==> src/rtl/rv_pkg.sv <==
// Shared ready/valid stream constants and types for the ingress path.
package rv_pkg;
    localparam int BYTE_W    = 8;
    localparam int DEF_RATIO = 4;
    typedef logic [$clog2(DEF_RATIO)-1:0] lane_t;
endpackage

==> src/rtl/byte_word_packer_if.sv <==
// Byte ingress / word egress stream bundle for byte_word_packer.
interface byte_word_packer_if
    import rv_pkg::*;
#(
    parameter int DATA_W = BYTE_W,
    parameter int RATIO  = DEF_RATIO
);
    logic                      i_valid;
    logic                      i_ready;
    logic [DATA_W-1:0]         i_data;
    logic                      i_last;
    logic                      e_valid;
    logic                      e_ready;
    logic [DATA_W*RATIO-1:0]   e_data;
    logic [RATIO-1:0]          e_keep;
    logic                      e_last;

    // slave: the packer's view; master: the environment driving it
    modport slave  (input  i_valid, i_data, i_last, e_ready,
                    output i_ready, e_valid, e_data, e_keep, e_last);
    modport master (output i_valid, i_data, i_last, e_ready,
                    input  i_ready, e_valid, e_data, e_keep, e_last);
endinterface

==> src/rtl/byte_word_packer.sv <==
// Packs RATIO little-endian bytes into one registered word with keep bits;
// short tail words at packet end are zero-filled.
module byte_word_packer
    import rv_pkg::*;
#(
    parameter int DATA_W = BYTE_W,
    parameter int RATIO  = DEF_RATIO
) (
    input  logic               clk,
    input  logic               rst,
    byte_word_packer_if.slave  bus
);
    localparam int LANE_W = $clog2(RATIO);

    logic [LANE_W-1:0]               lane;
    logic [RATIO-2:0][DATA_W-1:0]    acc_data;
    logic [RATIO-2:0]                acc_keep;
    logic [RATIO-1:0][DATA_W-1:0]    word_data;
    logic [RATIO-1:0]                word_keep;
    logic                            accept;
    logic                            done;

    assign bus.i_ready = rst && (!bus.e_valid || bus.e_ready);
    assign accept      = bus.i_valid && bus.i_ready;
    assign done        = accept && ((lane == LANE_W'(RATIO-1)) || bus.i_last);

    // Accumulator merged with the byte in flight; lanes above `lane` stay zero
    always_comb begin
        word_data = '0;
        word_keep = '0;
        for (int k = 0; k < RATIO-1; k++) begin
            word_data[k] = acc_data[k];
            word_keep[k] = acc_keep[k];
        end
        for (int k = 0; k < RATIO; k++) begin
            if (lane == LANE_W'(k)) begin
                word_data[k] = bus.i_data;
                word_keep[k] = 1'b1;
            end
        end
    end

    always_ff @(posedge clk) begin
        if (!rst) begin
            lane        <= '0;
            acc_data    <= '0;
            acc_keep    <= '0;
            bus.e_valid <= 1'b0;
            bus.e_data  <= '0;
            bus.e_keep  <= '0;
            bus.e_last  <= 1'b0;
        end else begin
            if (bus.e_ready)
                bus.e_valid <= 1'b0;
            // a completing word overrides the pop clear so back-to-back words have no bubble
            if (done) begin
                bus.e_valid <= 1'b1;
                bus.e_data  <= word_data;
                bus.e_keep  <= word_keep;
                bus.e_last  <= bus.i_last;
                lane        <= '0;
                acc_data    <= '0;
                acc_keep    <= '0;
            end else if (accept) begin
                for (int k = 0; k < RATIO-1; k++) begin
                    if (lane == LANE_W'(k)) begin
                        acc_data[k] <= bus.i_data;
                        acc_keep[k] <= 1'b1;
                    end
                end
                lane <= lane + LANE_W'(1);
            end
        end
    end
endmodule

==> src/flat_wrapper.sv <==
// flat-port wrapper written by rule: the top's interface ports become plain ports
module byte_word_packer_flat import rv_pkg::*;
#(
    parameter int DATA_W = BYTE_W,
    parameter int RATIO  = DEF_RATIO
)
  (clk, rst, bus_i_valid, bus_i_data, bus_i_last, bus_e_ready, bus_i_ready, bus_e_valid, bus_e_data, bus_e_keep, bus_e_last);
  byte_word_packer_if #(.DATA_W(DATA_W), .RATIO(RATIO)) bus_i ();
  input  logic clk;
  input  logic rst;
  input wire logic [$bits(bus_i.i_valid)-1:0] bus_i_valid;
  input wire logic [$bits(bus_i.i_data)-1:0] bus_i_data;
  input wire logic [$bits(bus_i.i_last)-1:0] bus_i_last;
  input wire logic [$bits(bus_i.e_ready)-1:0] bus_e_ready;
  output wire logic [$bits(bus_i.i_ready)-1:0] bus_i_ready;
  output wire logic [$bits(bus_i.e_valid)-1:0] bus_e_valid;
  output wire logic [$bits(bus_i.e_data)-1:0] bus_e_data;
  output wire logic [$bits(bus_i.e_keep)-1:0] bus_e_keep;
  output wire logic [$bits(bus_i.e_last)-1:0] bus_e_last;
  assign bus_i.i_valid = bus_i_valid;
  assign bus_i.i_data = bus_i_data;
  assign bus_i.i_last = bus_i_last;
  assign bus_i.e_ready = bus_e_ready;
  assign bus_i_ready = bus_i.i_ready;
  assign bus_e_valid = bus_i.e_valid;
  assign bus_e_data = bus_i.e_data;
  assign bus_e_keep = bus_i.e_keep;
  assign bus_e_last = bus_i.e_last;
  byte_word_packer #(.DATA_W(DATA_W), .RATIO(RATIO)) u_core (.clk(clk), .rst(rst), .bus(bus_i));
endmodule
==> config.mk <==
export PLATFORM = asap7
export DESIGN_NAME = byte_word_packer_flat
export DESIGN_NICKNAME = d
export VERILOG_FILES = /design/src/rtl/rv_pkg.sv /design/src/rtl/byte_word_packer_if.sv /design/src/rtl/byte_word_packer.sv /design/src/flat_wrapper.sv
export SDC_FILE = /design/constraint.sdc
export NUM_CORES = 1
export LEC_CHECK = 0
export BUFFER_PORTS_ARGS = -buffer_cell BUFx2_ASAP7_75t_R
export CAP_MARGIN = 30
export CELL_PAD_IN_SITES_DETAIL_PLACEMENT = 1
export CELL_PAD_IN_SITES_GLOBAL_PLACEMENT = 1
export CORE_MARGIN = 0.5
export CORE_UTILIZATION = 45
export CORNER = TC
export DETAILED_ROUTE_END_ITERATION = 12
export PLACE_DENSITY_LB_ADDON = 0.1
export REMOVE_ABC_BUFFERS = 1
export SETUP_SLACK_MARGIN = 10.0
export SLEW_MARGIN = 20
export SYNTH_ARGS = -nofsm -noshare
export SYNTH_HDL_FRONTEND = slang
export SYNTH_SLANG_ARGS = --single-unit
export TNS_END_PERCENT = 1
==> constraint.sdc <==
# times in ps, capacitances in fF
create_clock -name clk -period 280 [get_ports clk]
set_input_delay 14 -clock clk [delete_from_list [all_inputs] [get_ports clk]]
set_output_delay 14 -clock clk [all_outputs]
set_load 5 [all_outputs]
* Yosys cells after proc, flatten, opt, wreduce, memory -nomap -nowiden
Cells that the tools add are included.
** Storage, ports and cells
- Word-level logic and storage cells :: 33
- Bits of input ports :: 13
- Register bits after elaboration :: 67
** Operators by class
- Muxes and demuxes :: 10
- Bitwise operators :: 1
- Eq/ne operators :: 3
- Add/sub/neg operators :: 1
- Reductions and logical operators :: 9
** Operators by type and width (count)
- 8-bit two-way mux :: 4
- 1-bit two-way mux :: 6
- 2-bit == test, second input constant :: 2
- 1-bit logical AND :: 3
- 2-bit by 1-bit adder with 2-bit output, second input constant :: 1
- 2-bit by 1-bit == test with 1-bit output, second input constant :: 1
- 2-bit zero test :: 1
- 1-bit logical OR :: 2
- 2-bit nonzero test :: 1
- 2-bit OR reduction :: 1
- 1-bit zero test :: 1
- 1-bit inverter :: 1

* Longest topological paths before layout
Gate-level depths: netlist (run 1).
- Word-level depth :: 6
- Depth in mapped cells :: 7
- Mapped depth without buffers :: 4

* Least setup slack after synthesis (run 1)
Ideal clock, no wire load.
- Path kind :: register to register
- Start point :: register u_core.lane[0]
- End point :: register u_core.bus.e_data[15] (netlist name)
- Slack :: 46.5 ps
- Stages on the path, launching flop included :: 7
- Setup time :: 20.1 ps
- Arrival :: 213.4 ps
- Cell sequence :: DFFHQNx1 -> BUFx3 -> INVx1 -> BUFx3 -> AND3x1 -> OR2x2 -> OA211x2
** Between the ends
- Word-level cells in the longest chain between the ends :: 3
- Elaborated cells on any way between the ends :: 5
- Those cells by class :: 2 x eq/ne; 1 x mux; 2 x reduce/logical
** RTL lines
- start, declared :: RTL line byte_word_packer.sv:15 : logic [LANE_W-1:0] lane;
- start signal, assigned :: RTL line byte_word_packer.sv:71 : lane <= lane + LANE_W'(1);
- 2-bit == test :: RTL line byte_word_packer.sv:25 : assign done = accept && ((lane == LANE_W'(RATIO-1)) || bus.i_last);
- 1-bit logical OR :: RTL line byte_word_packer.sv:25
- 1-bit logical AND :: RTL line byte_word_packer.sv:25
Parallel ways exist; a longest one is shown, timed or not.
A chain may end at the register's enable or synchronous reset.

* Worst setup path after layout (run 1)
- Start point :: register u_core.lane[1]
- End point :: register u_core.acc_data[2] (netlist name)
** Between the ends
- Word-level cells in the longest chain between the ends :: 4
- Elaborated cells on any way between the ends :: 6
- Those cells by class :: 1 x eq/ne; 1 x mux; 4 x reduce/logical
** RTL lines
- 2-bit == test :: RTL line byte_word_packer.sv:25
- 1-bit logical OR :: RTL line byte_word_packer.sv:25
- 1-bit logical AND :: RTL line byte_word_packer.sv:25
- 2-bit OR reduction (no line)
- end signal, assigned by index :: RTL line byte_word_packer.sv:67 : acc_data[k] <= bus.i_data;
- end, declared :: RTL line byte_word_packer.sv:16 : logic [RATIO-2:0][DATA_W-1:0] acc_data;
Parallel ways exist; a longest one is shown, timed or not.

==> results of run 1 <==
-- placed cells by master (no fill, tap or decap) --
| master | n |
|---|---|
| BUFx10 | 1 |
| AO21x1 | 5 |
| BUFx4f | 2 |
| BUFx6f | 3 |
| BUFx2 | 82 |
| OAI21x1 | 2 |
| BUFx3 | 15 |
| OR3x1 | 1 |
| AO32x1 | 12 |
| AND3x1 | 17 |
| OR2x2 | 16 |
| OA21x2 | 53 |
| NAND2x1 | 38 |
| INVx1 | 45 |
| AND4x1 | 1 |
| AOI21x1 | 18 |
| AND2x2 | 7 |
| OA211x2 | 35 |
| DFFHQNx1 | 67 |
| INVx3 | 1 |
| AND2x4 | 1 |
| NOR2x1 | 29 |
-- worst min-delay path: cells and delay by family --
| family | cells | cell delay, ps |
|---|---|---|
| buf+inv | 3 | 57 |
| compound gates | 1 | 18 |
-- worst min path at each step --
| stage | start | to | slack, ps | depth (start not counted) |
|---|---|---|---|---|
| after detailed placement | bus_i_data[0] | u_core.bus.e_data[24]$_SDFFE_PN0P_ | 46 | 2 |
| after global placement | bus_i_data[0] | u_core.bus.e_data[24]$_SDFFE_PN0P_ | 46 | 2 |
| after CTS | rst | u_core.bus.e_keep[1]$_SDFFE_PN0P_ | 2 | 3 |
| after floorplan | rst | u_core.bus.e_keep[1]$_SDFFE_PN0P_ | 16 | 1 |
| final | bus_i_data[5] | u_core.bus.e_data[29]$_SDFFE_PN0P_ | 6 | 4 |
| after global routing | bus_i_data[5] | u_core.bus.e_data[29]$_SDFFE_PN0P_ | 0.2 | 4 |
-- kinds of logic (layout without fill, tap and decap cells) --
group | after synthesis | count (layout) | share of synthesized area, %
flip-flops | 67 | 67 | 41.0
AND/OR/NAND/NOR | 110 | 110 | 20.3
buffers and inverters | 76 | 149 | 9.98
AO/OA/AOI/OAI | 125 | 125 | 28.7
-- power groups by stage --
stage | registers [mW] | logic, mW | clock network (mW)
finish | 0.299 | 0.0881 | 0.168
global route | 0.299 | 0.0924 | 0.179
CTS | 0.299 | 0.0888 | 0.170
detailed placement | 0.311 | 0.0838 | 0
global placement | 0.311 | 0.0835 | 0
floorplan | 0.313 | 0.0576 | 0
-- sequential cells by signal, indices dropped and copies added, names as in the netlist --
register            flops
u_core.acc_data        24
u_core.acc_keep         3
u_core.bus.e_data      32
u_core.bus.e_keep       4
u_core.bus.e_last       1
u_core.bus.e_valid      1
u_core.lane             2
-- routing by layer --
metal / up-vias / global-route usage, %
M4: 33 / 3.20
M2: 1922 / 21.7
M1: 1402 / -
M5: 0 / 2.88
M3: 125 / 18.6
M6: 0 / 0
M7: - / 0
-- area by class of cell --
class	count	area (um2)
Clock buffer	14	1.24
Clock inverter	1	0.0729
Fill cell	747	46.7
Multi-Input combinational cell	235	23.4
Tap cell	74	2.16
Inverter	45	1.97
Sequential cell	67	19.5
Timing Repair Buffer	89	6.93
-- stage by stage --
stage                     TNS [ps]  total power, mW  cells  hold slack (ps)
final                            0            0.554    525             5.93
after floorplan              -7616            0.370    347             15.9
after CTS                        0            0.557    525             2.19
after global routing             0            0.570    525            0.208
after detailed placement         0            0.395    490             45.9
after global placement           0            0.395    490             45.9
-- repair_timing --
item,CTS,global route
endpoints found under the hold margin,14,0
endpoints found under the setup margin,0,0
hold buffers,20,0
==> results by group, run 1 <==
Power and ir drop
  • Net Sw Power: about 160 uW
  • Total internal power: about 400 uW
  • Worst-case vdd ir drop: between 3 and 4 mV
  • Sequential cell fraction of total power: 53.9%
  • Comb pwr share: between 10% and 20%
  • Static leakage power: about 55 nW
  • Clock network power share: between 30% and 40%
  • Power per unit of standard cell area: 10,000 mW/mm2
  • Switching share of power: about 28%

Clock tree
  • Maximum root-to-sink buffer count: 2
  • Deepest level of the CTS H-tree: 3
  • Number of buffers inserted by post-CTS setup repair: 0
  • Root Driver: BUFx2
  • Total CTS buffers: 9
  • Sink count of the clock tree: 67
  • Post-cts sizing count: 0
  • Clock Pin Slew Worst Setup and Hold Paths: around 34 ps
  • CTS tree: built
  • Clock Latency Late Sink: between 60 and 70 ps

Setup path
  • Ordered list of cells on the worst path: BUFx3 -> NAND2x1 -> BUFx3 -> NAND2x1 -> OA211x2 -> OA21x2
  • Start-to-end type of the worst setup path: reg -> reg
  • Largest stage delay on the critical path: 70 ps
  • Element type at the critical path end: flop
  • Cell type of the slowest stage on the worst timing path: DFFHQNx1
  • Arr. time, crit path: between 300 and 400 ps
  • Critical Path Fanout Max: 15
  • Critical path endpoint: u_core.acc_data[2]$_SDFFE_PP0P_
  • End of the worst register-to-register path: u_core.acc_data[2]$_SDFFE_PP0P_
  • FF-to-FF path depth: 6
  • Number of cells on the critical path: 6
  • WP data required: 343 ps
  • Buffers plus inverters on the worst setup path: 2
  • CP top delay family: buffers and inverters
  • Launch instance of the worst register-to-register path: u_core.lane[1]$_SDFFE_PP0P_
  • Worst setup path startpoint: u_core.lane[1]$_SDFFE_PP0P_
  • Setup slack, reg-to-reg: 37 ps
  • Nature of the critical path startpoint: flop

Global route
  • Pin count of the biggest net entering global routing: 45
  • Global-route wire length before repair: about 1500 um
  • Via count of the first global-routing pass: 3,378
  • Total congestion overflow after global routing: 0
  • Global-route usage over all layers: a little under a tenth

Finish
  • Fraction of layout instances using a drive strength above 1: a little under half
  • Net count, final: 460
  • Fin area: about 55 um2
  • Util after Layout: 54.2%
  • Area Overhead vs Synth: 16.0%
  • Ant. Diodes: 0

Routing
  • DRC marker count from the first detailed-route iteration: 69
  • WL per Instance: 1.77 um
  • Total vias in the final route: around 3,500
  • Remaining number of nets flagged by the antenna check after routing: 0
  • M2 WL: 398 um
  • Amount of wire on M3 after detailed routing: roughly 450 um
  • DR top layer: M5
  • Number of iterations in the first detailed-routing pass: 2
  • Vias per cell: 6.63
  • Post-route DRC: 0
  • Total length of routed M4 wires: about 57 um
  • Sum of routed wire length over all layers: roughly 930 um

STA
  • Worst-case headroom to the max-slew limit: between 70% and 80%
  • Setup repair after global routing missed its margin: no
  • Fmax: 4110 MHz
  • Final setup margin: ~37 ps
  • Max Clock Skew: approximately 5.6 ps
  • Post-route fraction of the period consumed by the critical path: roughly 87%
  • Final worst path period need: about 240 ps
  • Number of pins exceeding their max-slew limit in the final report: 0
  • Worst slew pin tran: roughly 87 ps
  • Final number of setup-violating endpoints: 0
  • Endpoints failing hold: 0

Placed design
  • Placer Congestion: about 0.51
  • Placed cell area: 52.5 um2
  • Total of buffers placed on input and output ports: just over 50
  • Post-DP HPWL: between 600 and 700 um
  • DP Worst Slack: roughly 37 ps

Synth
  • Mapped cell area: ~48 um2
  • Count leader, synth: DFFHQNx1
  • Fraction of post-synthesis cell area in the top cell type by area: between 40% and 50%
  • Number of instances in the synthesized netlist: 378
  • Cell type contributing the most total cell area after synthesis: DFFHQNx1
  • Flip-flop and latch count after synthesis: 67
  • Fraction of synthesis flops using an asynchronous set or reset pin: 0%
  • Synth top cells by count: DFFHQNx1, OA21x2, INVx1, NAND2x1, OA211x2
  • Seq/Total Area, Yosys: 41.0%
  • Dominant cells by area after synthesis: DFFHQNx1, OA21x2, OA211x2, NAND2x1, NOR2x1
  • Count of distinct cell types in the synthesized netlist: 19
  • Count of synthesis-stage warnings from yosys: 1
  • Commonest register cell after synthesis: DFFHQNx1
  • Syn avg cell area: around 0.13 um2

Floorplan
  • Die height: around 11 um
  • Initial core utilization: around 47%
  • Top-level port count: between 50 and 60
  • Total core area: approximately 100 um2
  • Placement row count: 37
  • Width of the chip: ~11 um
  • Total Die Area: between 100 and 150 um2

Worst hold path
  • Class of the tightest hold or removal check: in -> reg

Outcome
  • Result of the run: completed

Flow run
  • MaxCap Viol Count: 0
(Power assumes the default switching activity.)
==> run 2: changes to the inputs <==
--- a/config.mk
+++ b/config.mk
@@ -7,10 +7,8 @@
 export LEC_CHECK = 0
 export BUFFER_PORTS_ARGS = -buffer_cell BUFx2_ASAP7_75t_R
 export CAP_MARGIN = 30
-export CELL_PAD_IN_SITES_DETAIL_PLACEMENT = 1
-export CELL_PAD_IN_SITES_GLOBAL_PLACEMENT = 1
 export CORE_MARGIN = 0.5
-export CORE_UTILIZATION = 45
+export CORE_UTILIZATION = 58
 export CORNER = TC
 export DETAILED_ROUTE_END_ITERATION = 12
 export PLACE_DENSITY_LB_ADDON = 0.1
@@ -20,4 +18,4 @@
 export SYNTH_ARGS = -nofsm -noshare
 export SYNTH_HDL_FRONTEND = slang
 export SYNTH_SLANG_ARGS = --single-unit
-export TNS_END_PERCENT = 1
+export TNS_END_PERCENT = 5
==> run 2 against run 1 <==
  * Fmax decreased by 6.9%
  * Wire length is 9.5% lower
  * Power is 7.9% higher
  * Clock power up 26%
  * Critical endpoint is now u_core.bus.e_data[16]$_SDFFE_PN0P_
  * Largest cell class unchanged
==> results by group, run 2 (synthesized netlist as in run 1, its figures left out) <==
Floorplan
  • Top-level port count: 52 (unchanged)
  • Width of the chip: 10.1 um (-11%)
  • Total core area: 80.4 um2 (-21%)
  • Die height: 10.1 um (-11%)
  • Placement row count: 33 (-11%)
  • Total Die Area: 101 um2 (-21%)
  • Initial core utilization: 59.3% (+13 points)

Routing
  • M2 WL: 342 um (-14%)
  • DR top layer: M5
  • Total vias in the final route: 3,491 (+0.26%)
  • Amount of wire on M3 after detailed routing: 408 um (-8.7%)
  • Vias per cell: 6.75 (+1.8%)
  • Post-route DRC: 0 (unchanged)
  • Number of iterations in the first detailed-routing pass: 2 (unchanged)
  • Total length of routed M4 wires: 65 um (+14%)
  • Remaining number of nets flagged by the antenna check after routing: 0 (unchanged)
  • DRC marker count from the first detailed-route iteration: 83 (+20%)
  • Sum of routed wire length over all layers: 840 um (-9.5%)
  • WL per Instance: 1.62 um (-8.1%)

Finish
  • Util after Layout: 69.1% (+15 points)
  • Most flops, register: u_core.bus.e_data
  • Net count, final: 459 (-0.22%)
  • Commonest non-fill, non-tap cells in the layout: BUFx2, DFFHQNx1, OA21x2, INVx1, NAND2x1
  • Leading cell type in the layout, fill and taps excluded: BUFx2
  • Non-filler cells in the finished layout: 517 (-1.5%)
  • Flip-flop count of the largest register after layout: 32 (unchanged)
  • Fraction of layout instances using a drive strength above 1: 47.9% (unchanged)
  • Area Overhead vs Synth: 16.6%
  • Ant. Diodes: 0 (unchanged)
  • Top flop regs: u_core.bus.e_data (32), u_core.acc_data (24), u_core.bus.e_keep (4)

Power and ir drop
  • Worst-case vdd ir drop: 4.18 mV (+38%)
  • Static leakage power: 55.7 nW (+2.1%)
  • Power per unit of standard cell area: 10,800 mW/mm2 (+7.4%)

Setup path
  • Largest stage delay on the critical path: 66 ps (-4 ps)
  • Start-to-end type of the worst setup path: reg -> reg
  • Nature of the critical path startpoint: flop
  • End of the worst register-to-register path: u_core.bus.e_data[16]$_SDFFE_PN0P_
  • Setup slack, reg-to-reg: 19 ps (-18 ps)
  • Buffers plus inverters on the worst setup path: 1 (-1)
  • WP data required: 331 ps (-12 ps)
  • Arr. time, crit path: 312 ps (+6 ps)
  • CP top delay family: compound AO/OA/AOI/OAI gates
  • Element type at the critical path end: flop
  • Critical Path Fanout Max: 63 (+48)
  • Ordered list of cells on the worst path: OA211x2 -> OAI21x1 -> BUFx10 -> NAND2x1 -> OA211x2
  • Launch instance of the worst register-to-register path: u_core.bus.e_valid$_SDFFE_PN0P_
  • Cell type of the slowest stage on the worst timing path: DFFHQNx1
  • FF-to-FF path depth: 5 (-1)
  • Crit path top cell by count: OA211x2

Clock tree
  • Root Driver: BUFx2
  • CTS tree: built
  • Total CTS buffers: 9 (unchanged)
  • Clock Latency Late Sink: 65 ps (about the same)
  • Sink count of the clock tree: 67 (unchanged)
  • Number of buffers inserted by post-CTS setup repair: 0 (unchanged)
  • Deepest level of the CTS H-tree: 3 (unchanged)
  • Clock Pin Slew Worst Setup and Hold Paths: 36 ps (+2 ps)
  • Maximum root-to-sink buffer count: 2 (unchanged)

Flow run
  • MaxCap Viol Count: 0 (unchanged)

STA
  • Fin Setup TNS: 0 ps (unchanged)
  • Final number of setup-violating endpoints: 0 (unchanged)
  • Endpoints failing hold: 0 (unchanged)
  • Max Clock Skew: 5.42 ps (-0.226 ps)
  • Worst slew pin tran: 93.5 ps (+6.26 ps)
  • Fmax: 3830 MHz (-6.9%)
  • Final worst path period need: 261 ps (+18.0 ps)
  • Post-route fraction of the period consumed by the critical path: 93.3% (+6.4 points)
  • Worst-case headroom to the max-slew limit: 70.8% (-2.0 points)
  • Number of pins exceeding their max-slew limit in the final report: 0 (unchanged)
  • Setup repair after global routing missed its margin: no

Worst hold path
  • End point of the worst hold path: u_core.acc_keep[1]$_SDFFE_PP0P_
  • Launch instance of the worst min-delay path: bus_i_valid
  • Class of the tightest hold or removal check: in -> reg
  • Cell depth of the worst hold path: 4 (unchanged)

Global route
  • Via count of the first global-routing pass: 3,137 (-7.1%)
  • Total congestion overflow after global routing: 0 (unchanged)
  • Pin count of the biggest net entering global routing: 64 (+42%)
  • Global-route wire length before repair: 1370 um (-9.6%)
  • Global-route usage over all layers: 10.5% (+0.98 points)

Outcome
  • Result of the run: completed

Placed design
  • Placer Congestion: 0.512 (+1.2%)
  • Post-DP HPWL: 539 um (-13%)
  • Placed insts: 480 (-2.0%)
  • Total of buffers placed on input and output ports: 51 (unchanged)
[run 2: how the worst max path moves through the flow]
stage,from,to,slack (ps),cells past startpoint
floorplan,u_core.lane[0]$_SDFFE_PP0P_,u_core.bus.e_data[0]$_SDFFE_PN0P_,-172,3
global placement,u_core.lane[1]$_SDFFE_PP0P_,u_core.bus.e_keep[1]$_SDFFE_PN0P_,38,6
detailed placement,u_core.bus.e_valid$_SDFFE_PN0P_,u_core.acc_data[7]$_SDFFE_PP0P_,37,5
CTS,u_core.bus.e_valid$_SDFFE_PN0P_,u_core.acc_data[7]$_SDFFE_PP0P_,34,5
global route,u_core.bus.e_valid$_SDFFE_PN0P_,u_core.bus.e_data[9]$_SDFFE_PN0P_,13,5
finish,u_core.bus.e_valid$_SDFFE_PN0P_,u_core.bus.e_data[16]$_SDFFE_PN0P_,19,5
[run 2: metal layers]
layer,up-vias,GRT usage (%)
M2,1882,24.8
M1,1401,-
M4,38,2.89
M5,0,3.04
M7,-,0
M3,170,20.5
M6,0,0
[run 2: cell type report]
cell class                      instances  area, um2
Clock buffer                           12       1.50
Fill cell                             459       24.8
Timing Repair Buffer                   88       6.94
Multi-Input combinational cell        235       23.4
Clock inverter                          4      0.321
Tap cell                               66       1.92
Sequential cell                        67       19.5
Inverter                               45       1.97
[run 2: what timing repair did]
item | in CTS | in global routing
hold endpoints to repair | 14 | 1
resized for setup | 0 | 0
hold buffers | 20 | 1
setup endpoints to repair | 0 | 0
[run 2: per-stage QoR]
step / hold slack (ps) / area [um2] / setup WS [ps] / total power, mW
finish: 4.79 / 55.5 / 18.9 / 0.598
global route: 1.02 / 55.5 / 13.1 / 0.612
CTS: 2.01 / 55.5 / 33.5 / 0.599
detailed placement: 45.8 / 52.2 / 36.9 / 0.394
global placement: 45.5 / 52.2 / 38.1 / 0.393
floorplan: 15.9 / 44.9 / -172 / 0.370
[run 2: worst min-delay path: stages]
cell and delay, ps:
BUFx2 13, BUFx2 19, NAND2x1 14, AO32x1 28
[run 2: power by group]
group / switching, mW / internal (mW)
sequential: 0.00632 / 0.292
clock: 0.108 / 0.104
combinational: 0.0492 / 0.0381
